**src/rtl/pipeline_ctrl_if.sv**
```systemverilog
// Hazard-unit to pipeline-control bundle: stall/flush requests in,
// register enables/clears, per-stage valids and performance counters out.
interface pipeline_ctrl_if #(
  parameter int unsigned CNT_W = 32
);
  logic             StallF;
  logic             StallD;
  logic             FlushD;
  logic             FlushE;
  logic             CntClear;
  logic             EnableF;
  logic             EnableD;
  logic             ClearD;
  logic             ClearE;
  logic             ValidD;
  logic             ValidE;
  logic             ValidM;
  logic             ValidW;
  logic             RetireW;
  logic             Running;
  logic             ProtoErr;
  logic [CNT_W-1:0] CycleCount;
  logic [CNT_W-1:0] InstRetCount;
  logic [CNT_W-1:0] StallCount;
  logic [CNT_W-1:0] FlushCount;

  modport master (
    output StallF, StallD, FlushD, FlushE, CntClear,
    input  EnableF, EnableD, ClearD, ClearE,
    input  ValidD, ValidE, ValidM, ValidW, RetireW, Running, ProtoErr,
    input  CycleCount, InstRetCount, StallCount, FlushCount
  );

  modport slave (
    input  StallF, StallD, FlushD, FlushE, CntClear,
    output EnableF, EnableD, ClearD, ClearE,
    output ValidD, ValidE, ValidM, ValidW, RetireW, Running, ProtoErr,
    output CycleCount, InstRetCount, StallCount, FlushCount
  );
endinterface

```
**src/rtl/pipeline_ctrl.sv**
```systemverilog
// Consumer of hazard stall/flush requests: register enables/clears, stage
// valid tracking, start-up sequencing and saturating performance counters.
module pipeline_ctrl #(
  parameter int unsigned CNT_W = 32
) (
  input  logic           clk,
  input  logic           reset,
  pipeline_ctrl_if.slave bus
);

  typedef enum logic [1:0] {
    S_RESET = 2'd0,
    S_FILL  = 2'd1,
    S_RUN   = 2'd2
  } state_t;

  state_t           r_state;
  state_t           w_state_next;
  logic             w_active;
  logic             r_valid_d;
  logic             r_valid_e;
  logic             r_valid_m;
  logic             r_valid_w;
  logic             r_proto_err;
  logic [CNT_W-1:0] r_cycle_cnt;
  logic [CNT_W-1:0] r_ret_cnt;
  logic [CNT_W-1:0] r_stall_cnt;
  logic [CNT_W-1:0] r_flush_cnt;

  // Saturating increment: holds at all-ones instead of wrapping.
  function automatic logic [CNT_W-1:0] sat_inc(input logic [CNT_W-1:0] v,
                                               input logic en);
    return (en && (v != '1)) ? v + CNT_W'(1) : v;
  endfunction

  always_ff @(posedge clk or posedge reset) begin
    if (reset) r_state <= S_RESET;
    else       r_state <= w_state_next;
  end

  always_comb begin
    w_state_next = r_state;
    case (r_state)
      S_RESET: w_state_next = S_FILL;
      S_FILL:  if (r_valid_w) w_state_next = S_RUN;
      S_RUN:   w_state_next = S_RUN;
      default: w_state_next = S_RESET;
    endcase
  end

  always_comb begin
    w_active    = (r_state != S_RESET);
    bus.EnableF = ~bus.StallF & w_active;
    bus.EnableD = ~bus.StallD;
    bus.ClearD  = bus.FlushD;
    bus.ClearE  = bus.FlushE;
    bus.RetireW = r_valid_w;
    bus.Running = (r_state == S_RUN);
  end

  // Valid shift; flush takes priority over stall in D.
  always_ff @(posedge clk or posedge reset) begin
    if (reset) begin
      r_valid_d <= 1'b0;
      r_valid_e <= 1'b0;
      r_valid_m <= 1'b0;
      r_valid_w <= 1'b0;
    end else begin
      r_valid_d <= bus.FlushD ? 1'b0 : (bus.StallD ? r_valid_d : w_active);
      r_valid_e <= bus.FlushE ? 1'b0 : r_valid_d;
      r_valid_m <= r_valid_e;
      r_valid_w <= r_valid_m;
    end
  end

  // Counters: clear wins over that cycle's increment; ProtoErr is reset-only.
  always_ff @(posedge clk or posedge reset) begin
    if (reset) begin
      r_cycle_cnt <= '0;
      r_ret_cnt   <= '0;
      r_stall_cnt <= '0;
      r_flush_cnt <= '0;
      r_proto_err <= 1'b0;
    end else begin
      if (bus.CntClear) begin
        r_cycle_cnt <= '0;
        r_ret_cnt   <= '0;
        r_stall_cnt <= '0;
        r_flush_cnt <= '0;
      end else begin
        r_cycle_cnt <= sat_inc(r_cycle_cnt, w_active);
        r_ret_cnt   <= sat_inc(r_ret_cnt, r_valid_w);
        r_stall_cnt <= sat_inc(r_stall_cnt, bus.StallD & ~bus.FlushD);
        r_flush_cnt <= sat_inc(r_flush_cnt, bus.FlushD);
      end
      if (bus.StallF != bus.StallD) r_proto_err <= 1'b1;
    end
  end

  assign bus.ValidD       = r_valid_d;
  assign bus.ValidE       = r_valid_e;
  assign bus.ValidM       = r_valid_m;
  assign bus.ValidW       = r_valid_w;
  assign bus.ProtoErr     = r_proto_err;
  assign bus.CycleCount   = r_cycle_cnt;
  assign bus.InstRetCount = r_ret_cnt;
  assign bus.StallCount   = r_stall_cnt;
  assign bus.FlushCount   = r_flush_cnt;

endmodule
```
**src/flat_wrapper.sv**
```systemverilog
// flat-port wrapper written by rule: the top's interface ports become plain ports
module pipeline_ctrl_flat 
#(
  parameter int unsigned CNT_W = 32
)
  (clk, reset, bus_StallF, bus_StallD, bus_FlushD, bus_FlushE, bus_CntClear, bus_EnableF, bus_EnableD, bus_ClearD, bus_ClearE, bus_ValidD, bus_ValidE, bus_ValidM, bus_ValidW, bus_RetireW, bus_Running, bus_ProtoErr, bus_CycleCount, bus_InstRetCount, bus_StallCount, bus_FlushCount);
  pipeline_ctrl_if #(.CNT_W(CNT_W)) bus_i ();
  input  logic clk;
  input  logic reset;
  input wire logic [$bits(bus_i.StallF)-1:0] bus_StallF;
  input wire logic [$bits(bus_i.StallD)-1:0] bus_StallD;
  input wire logic [$bits(bus_i.FlushD)-1:0] bus_FlushD;
  input wire logic [$bits(bus_i.FlushE)-1:0] bus_FlushE;
  input wire logic [$bits(bus_i.CntClear)-1:0] bus_CntClear;
  output wire logic [$bits(bus_i.EnableF)-1:0] bus_EnableF;
  output wire logic [$bits(bus_i.EnableD)-1:0] bus_EnableD;
  output wire logic [$bits(bus_i.ClearD)-1:0] bus_ClearD;
  output wire logic [$bits(bus_i.ClearE)-1:0] bus_ClearE;
  output wire logic [$bits(bus_i.ValidD)-1:0] bus_ValidD;
  output wire logic [$bits(bus_i.ValidE)-1:0] bus_ValidE;
  output wire logic [$bits(bus_i.ValidM)-1:0] bus_ValidM;
  output wire logic [$bits(bus_i.ValidW)-1:0] bus_ValidW;
  output wire logic [$bits(bus_i.RetireW)-1:0] bus_RetireW;
  output wire logic [$bits(bus_i.Running)-1:0] bus_Running;
  output wire logic [$bits(bus_i.ProtoErr)-1:0] bus_ProtoErr;
  output wire logic [$bits(bus_i.CycleCount)-1:0] bus_CycleCount;
  output wire logic [$bits(bus_i.InstRetCount)-1:0] bus_InstRetCount;
  output wire logic [$bits(bus_i.StallCount)-1:0] bus_StallCount;
  output wire logic [$bits(bus_i.FlushCount)-1:0] bus_FlushCount;
  assign bus_i.StallF = bus_StallF;
  assign bus_i.StallD = bus_StallD;
  assign bus_i.FlushD = bus_FlushD;
  assign bus_i.FlushE = bus_FlushE;
  assign bus_i.CntClear = bus_CntClear;
  assign bus_EnableF = bus_i.EnableF;
  assign bus_EnableD = bus_i.EnableD;
  assign bus_ClearD = bus_i.ClearD;
  assign bus_ClearE = bus_i.ClearE;
  assign bus_ValidD = bus_i.ValidD;
  assign bus_ValidE = bus_i.ValidE;
  assign bus_ValidM = bus_i.ValidM;
  assign bus_ValidW = bus_i.ValidW;
  assign bus_RetireW = bus_i.RetireW;
  assign bus_Running = bus_i.Running;
  assign bus_ProtoErr = bus_i.ProtoErr;
  assign bus_CycleCount = bus_i.CycleCount;
  assign bus_InstRetCount = bus_i.InstRetCount;
  assign bus_StallCount = bus_i.StallCount;
  assign bus_FlushCount = bus_i.FlushCount;
  pipeline_ctrl #(.CNT_W(CNT_W)) u_core (.clk(clk), .reset(reset), .bus(bus_i));
endmodule
```
**config.mk**
```make
export PLATFORM = ihp-sg13g2
export DESIGN_NAME = pipeline_ctrl_flat
export DESIGN_NICKNAME = d
export VERILOG_FILES = /design/src/rtl/pipeline_ctrl_if.sv /design/src/rtl/pipeline_ctrl.sv /design/src/flat_wrapper.sv
export SDC_FILE = /design/constraint.sdc
export NUM_CORES = 1
export LEC_CHECK = 0
export ABC_AREA = 1
export BUFFER_PORTS_ARGS = -buffer_cell sg13g2_buf_1
export CAP_MARGIN = 10
export CORE_MARGIN = 20
export CORE_UTILIZATION = 60
export DETAILED_ROUTE_END_ITERATION = 8
export PLACE_DENSITY = 0.86
export SETUP_SLACK_MARGIN = 0.15
export SYNTH_ARGS = -nofsm -noshare
export SYNTH_HDL_FRONTEND = slang
export SYNTH_SLANG_ARGS = --single-unit
```
**constraint.sdc**
```tcl
create_clock -name clk -period 7.69 [get_ports clk]
set_clock_uncertainty 0.1 [all_clocks]
set_input_delay 1.9225 -clock clk [delete_from_list [all_inputs] [get_ports clk]]
set_output_delay 1.9225 -clock clk [all_outputs]
set_load 0.02 [all_outputs]
```
==> results of run 1 <==
[worst max-delay path, delay by kind of cell]
family / cells / cell delay, ps
buffers and inverters: 2 / 240
and+or+nand+nor: 1 / 120
[cell families after synthesis]
group,synth area share [%]
and+or+nand+nor,37.7
buffers and inverters,8.46
DFF,47.5
AOI/OAI and AO/OA,3.95
xor gates and xnor gates,2.30
[synthesized netlist by cell type]
| master | instances | area (µm²) |
|---|---|---|
| nand4_1 | 53 | 577 |
| nor2b_2 | 4 | 50.8 |
| buf_8 | 1 | 23.6 |
| nor2_1 | 89 | 646 |
| buf_4 | 9 | 131 |
| dfrbpq_1 | 135 | 6610 |
| nand2_2 | 7 | 76.2 |
| and2_1 | 3 | 27.2 |
| xnor2_1 | 15 | 218 |
| nand3_1 | 126 | 1140 |
| inv_1 | 105 | 572 |
| nor3_1 | 51 | 463 |
| a21o_1 | 4 | 50.8 |
| nand2_1 | 234 | 1700 |
| nor4_1 | 1 | 10.9 |
| or2_1 | 1 | 9.07 |
| and3_1 | 2 | 25.4 |
| buf_1 | 31 | 225 |
| xor2_1 | 7 | 102 |
| a21oi_1 | 37 | 336 |
| buf_2 | 15 | 136 |
| nand2b_1 | 9 | 81.6 |
| buf_16 | 2 | 90.7 |
| nor2b_1 | 10 | 90.7 |
| o21ai_1 | 18 | 163 |
| nand3b_1 | 2 | 25.4 |
| nor3_2 | 20 | 327 |
[stage by stage]
| stage | worst slack (ps) | power [mW] | cells | hold slack (ps) | util (%) |
|---|---|---|---|---|---|
| final | 3390 | 1.96 | 1222 | 124 | 74.0 |
| after global routing | 3200 | 2.02 | 1222 | 136 | 74.0 |
| after CTS | 3380 | 1.97 | 1222 | 127 | 74.0 |
| after detailed placement | 3380 | 1.10 | 1166 | 118 | 67.1 |
| after global placement | 3380 | 1.10 | 1166 | 108 | 67.1 |
| after floorplan | 3150 | 1.07 | 991 | 151 | - |
[registers in the layout, indices dropped and copies added, names as in the netlist]
| signal | cells |
|---|---|
| u_core.r_state | 2 |
| u_core.bus.CycleCount | 32 |
| u_core.bus.ValidD | 1 |
| u_core.bus.ValidM | 1 |
| u_core.bus.StallCount | 32 |
| u_core.bus.ProtoErr | 1 |
| u_core.bus.ValidE | 1 |
| u_core.bus.InstRetCount | 32 |
| u_core.bus.FlushCount | 32 |
| u_core.bus.RetireW | 1 |
[routing by layer]
layer / routed length [µm] / track usage [%] / vias up
Metal2: 15400 / 27.3 / 3297
Metal1: - / - / 3809
Metal4: 915 / 0.207 / 0
Metal5: 0 / 0 / -
Metal3: 12200 / 15.7 / 194
[power groups by stage]
stage	Combinational, mW	Sequential, mW	Clock, mW
after floorplan	0.0699	1.00	0
after detailed placement	0.107	0.993	0
after global routing	0.118	0.987	0.912
final	0.107	0.986	0.872
after global placement	0.105	0.992	0
after CTS	0.108	0.986	0.876
[final cells by class]
class                      instances  area, µm²
multi-input combinational        693       6120
timing repair buffer             233       1690
sequential                       135       6610
fill                            1032       5820
inverter                         105        572
clock inverter                     7       38.1
clock buffer                      49       1500
[path summary, 6_finish.rpt]
path	from	to	slack, ps	cells past startpoint
max reg2reg	u_core.bus.InstRetCount[0]$_DFFE_PP0P_	u_core.bus.InstRetCount[25]$_DFFE_PP0P_	3640	18
max	bus_StallF	bus_EnableF	3390	3
min	u_core.bus.ValidM$_DFF_PP0_	u_core.bus.RetireW$_DFF_PP0_	120	0
max in group asynchronous	reset	u_core.bus.CycleCount[7]$_DFFE_PP0P_	4570	7
min in group asynchronous	reset	u_core.bus.RetireW$_DFF_PP0_	1760	2
min reg2reg	u_core.bus.ValidM$_DFF_PP0_	u_core.bus.RetireW$_DFF_PP0_	120	0
==> impl_metrics.toml, run 1 <==
[cts]
tritoncts = "built"
clk_path_buf_depth = 3
ctsHoldBuffers = 0
cts-root-buf = "buf_8"
path_clk_slew_ps = 30
cts_resized = 0
htreeDepth = 5
cts_made_buffers = 49
clock_sinks = 135
insertion_delay_ps = 370
postCtsSetupRepairBufs = 0

[timing]
timing.fmax_mhz = 232
hold_viol_final = 0
setup_tns_ps = 0
setup_viol = 0
drv_fanout = 1
fin_crit_ps = 4300
fin_crit_sh_pct = 56.0
rsz0062_at_grt = "no"
drv_slew = 0
worstMarginPinSlew_ps = 429
slew_headroom_pct = 82.9

[route]
viasPerCell = 5.97
drt_iter0_markers = 445
wl_per_cell_um = 23.4
drc = 0
wl_um = 28600
ant_nets = 0
routed-via-count = 7300
dr.pass1.iters = 7

[min_path]
hp-class = "reg2reg"

[flow_run]
cap_violations = 0

[global_routing]
grt_overflow_total = 0
antenna_found_initial = 0
grt_pass1_wl_um = 45800
grt_pass1_vias = 7105
grt_max_degree = 17
gr-usage-all-layers_pct = 10.5

[synth]
yosysUniqueCellTypes = 27
syn_inst = 991
ys_ff_latch = 135
synth-seq-area-share_pct = 47.5
syn-cell-area_mm2 = 0.0139
syn_area_per_cell_um2 = 14.0
ys.warnings.count = 1
syn_nets = 998

[worst_setup_path]
start_kind = "input pin"
max_stage_delay_ps = 150
cpMaxStageDelayCell = "buf_1"
cpMostUsedCell = "buf_1"
critPathRequiredTime_ps = 5670
worstSetupPathType = "in2out"
critPathMaxFanout = 3
worst_setup_path_end_kind = "output pin"
path_cells = "buf_1 -> nor2_1 -> buf_1"
crit_arrival_ps = 2280

[floorplanning]
start_util_pct = 62.2
dieArea_mm2 = 0.0370
rows = 39
dieWidth_um = 192
die_y_um = 192
tapCellCount = 0
core-area_mm2 = 0.0224
ios = 146

[place]
hpwl_um = 21600
io_buffers = 145
place.gp.congestion = 0.537
place_area_mm2 = 0.0150

[cells_and_area]
syn_to_final_growth_pct = 18.9
nets = 1224
antenna_cells = 0
design_area_mm2 = 0.0165
drive_above_1_share_pct = 6.55
final_cell_mix = "nand2_1, buf_1, dfrbpq_1"
final_common_cell = "nand2_1"

[pwr]
power_frac_comb_pct = 5.5
p_sw_share_pct = 17.6
p_seq_share_pct = 50.2
intPower_mw = 1.62
peakVddDrop_uv = 1370
p_sw_uw = 347
p_clk_share_pct = 44.4
powerDensity_mw_per_mm2 = 119
total_leakage_power_nw = 459

[outcome]
status = "finished, violations left"
violations = "max-fanout violations"
Power figures use the tool's default switching activity.
==> inputs of run 2 (changes only) <==
- ABC_AREA: 1 -> 0
- CORE_UTILIZATION: 60 -> 57
- PLACE_DENSITY: 0.86 -> 0.82
- clock period: 7.69 -> 4.5 ns (I/O delays scaled with it)
==> run 2 against run 1 <==
The flow still finishes with violations (max-fanout violations). Wire length fell by 1.7%. Count of clock-buffer cells in the layout did not move. Total power is 63% higher. Sequential share of layout area rose by 0.66 points. Utilization fell by 5.0 points. Via count fell by 5.0%. Cell count decreased by 13%. Synthesized area grew 0.31%. Critical path type unchanged. Largest cell class unchanged. Highest routed layer is now Metal5.
==> impl_metrics.toml, run 2 <==
[place]
place_inst = 1009
io_buffers = 145
hpwl_um = 20700
pre_cts_ws_ps = 1740
place.gp.congestion = 0.553

[pwr]
total_leakage_power_nw = 553
power_frac_comb_pct = 2.2
peakVddDrop_uv = 1850
p_clk_share_pct = 46.6
p_total_mw = 3.21
p_sw_uw = 499
powerDensity_mw_per_mm2 = 197
p_seq_share_pct = 51.2
intPower_mw = 2.71
p_sw_share_pct = 15.5

[worst_setup_path]
start_kind = "input pin"
rrSetupSlack_ps = 2560
critPathLaunch = "bus_StallD"
r2r_cells = 6
reg2reg_to = "u_core.bus.FlushCount[7]$_DFFE_PP0P_"
critPathMaxFanout = 4
crit_arrival_ps = 1480
rr_startpoint = "u_core.bus.FlushCount[22]$_DFFE_PP0P_"
endpoint = "bus_EnableD"
worstSetupPathType = "in2out"
worst_setup_path_end_kind = "output pin"
critPathRequiredTime_ps = 3270

[timing]
drv_fanout = 1
worstMarginPinSlew_ps = 439
drv_slew = 0
hold_viol_final = 0
fin_crit_sh_pct = 60.2
rsz0062_at_grt = "no"
fin_crit_ps = 2710
setup_ws_ps = 1790
setup_tns_ps = 0
timing.fmax_mhz = 369
slew_headroom_pct = 82.5
setup_viol = 0

[synth]
synth_area_leaders = "dfrbpq_1, a21oi_1, nor2_1"
syn_area_per_cell_um2 = 15.9
syn_inst = 876
ys.flop_type = "dfrbpq_1"
yosysUniqueCellTypes = 32
yosysMostFrequentCell = "dfrbpq_1"
yosys-top-cells-count = "dfrbpq_1, nor2_1, a21oi_1, o21ai_1"
syn-cell-area_mm2 = 0.0140
ys_ff_latch = 135
synth_top_area_cell = "dfrbpq_1"
synth-seq-area-share_pct = 47.4
ys.warnings.count = 1
syn_nets = 883
synth.top_cell.area_share_pct = 47.4

[cells_and_area]
final_common_cell = "buf_1"
instances_no_fill = 1065
fillCellCount = 1107
nets = 1067
drive_above_1_share_pct = 6.01
antenna_cells = 0
final_cell_mix = "buf_1, dfrbpq_1, nor2_1"
syn_to_final_growth_pct = 16.6

[outcome]
violations = "max-fanout violations"
status = "finished, violations left"

[cts]
cts_made_buffers = 49
htreeDepth = 5
tritoncts = "built"
cts_resized = 0
cts-root-buf = "buf_8"
insertion_delay_ps = 370
postCtsSetupRepairBufs = 0
clk_path_buf_depth = 3
clock_sinks = 135
ctsHoldBuffers = 0
path_clk_slew_ps = 20

[flow_run]
cap_violations = 0

[global_routing]
grt_pass1_wl_um = 44700
grt_pass1_vias = 6802
grt_max_degree = 17
gr-usage-all-layers_pct = 9.73
grt_overflow_total = 0
antenna_found_initial = 0

[floorplanning]
die_y_um = 196
rows = 40
tapCellCount = 0
dieArea_mm2 = 0.0386
dieWidth_um = 196
core-area_mm2 = 0.0236
ios = 146
start_util_pct = 59.2

[route]
viasPerCell = 6.51
drt_iter0_markers = 441
wl_per_cell_um = 26.4
dr.pass1.iters = 5
routed-via-count = 6933
drc = 0
ant_nets = 0
wl_um = 28100

[min_path]
worstHoldStart = "u_core.bus.ValidM$_DFF_PP0_"
hp-class = "reg2reg"
run 2: changes by cell type after synthesis, moves of 27 or more:
cell     previous run  this run
a21oi_1            37        76
inv_1             105        33
nand2_1           234        42
nand3_1           126        43
nor2b_1            10        37
o21ai_1            18        59
or3_1               0        31
run 2: worst min-delay path by stage:
stage                                        end  slack, ps  depth (start not counted)
floorplan           u_core.bus.RetireW$_DFF_PP0_        150                          0
global placement    u_core.bus.RetireW$_DFF_PP0_         90                          0
detailed placement  u_core.bus.RetireW$_DFF_PP0_        100                          0
CTS                 u_core.bus.RetireW$_DFF_PP0_        110                          0
global route        u_core.bus.RetireW$_DFF_PP0_        110                          0
finish              u_core.bus.RetireW$_DFF_PP0_        110                          0
run 2: power by group through the flow:
| stage | logic, mW | clock network [mW] | registers [mW] |
|---|---|---|---|
| after floorplan | 0.0477 | 0 | 1.67 |
| after global placement | 0.0704 | 0 | 1.66 |
| after detailed placement | 0.0717 | 0 | 1.66 |
| after CTS | 0.0723 | 1.51 | 1.64 |
| after global routing | 0.0795 | 1.57 | 1.65 |
| final | 0.0711 | 1.50 | 1.64 |
run 2: cells by family (layout without fill, tap and decap cells):
kind of cell | Yosys count | count (layout) | share of synthesized area [%]
xor gates and xnor gates | 16 | 16 | 1.66
and+or+nand+nor | 455 | 455 | 32.1
muxes | 25 | 25 | 3.25
DFF | 135 | 135 | 47.4
buffers and inverters | 107 | 296 | 6.54
AOI/OAI and AO/OA | 138 | 138 | 9.08
run 2: critical path, stage by stage:
cell and delay [ps]:
buf_1 140, inv_1 90, buf_1 130
run 2: layer usage:
metal	up-vias	wire length (µm)	part of all wire, %	global-route usage, %
Metal5	-	40	0.14	0
Metal4	2	905	3.2	0.229
Metal2	3167	15000	54	25.1
Metal3	186	12100	43	14.7
Metal1	3578	-	-	-
run 2: final cells by class:
| class | count | area [µm²] | area share (%) |
|---|---|---|---|
| Inverter | 33 | 180 | 1.10 |
| Clock buffer | 49 | 1500 | 9.25 |
| Timing Repair Buffer | 207 | 1500 | 9.25 |
| Clock inverter | 7 | 38.1 | 0.234 |
| Multi-Input combinational cell | 634 | 6430 | 39.5 |
| Sequential cell | 135 | 6610 | 40.7 |
run 2: metrics by stage:
stage,instance area (µm²),hold slack [ps],utilization [%]
2_1_floorplan,14000,151,-
3_3_place_gp,14700,93.9,62.4
3_5_place_dp,14700,101,62.4
4_1_cts,16300,107,69.0
5_1_grt,16300,111,69.0
6_report,16300,107,69.0
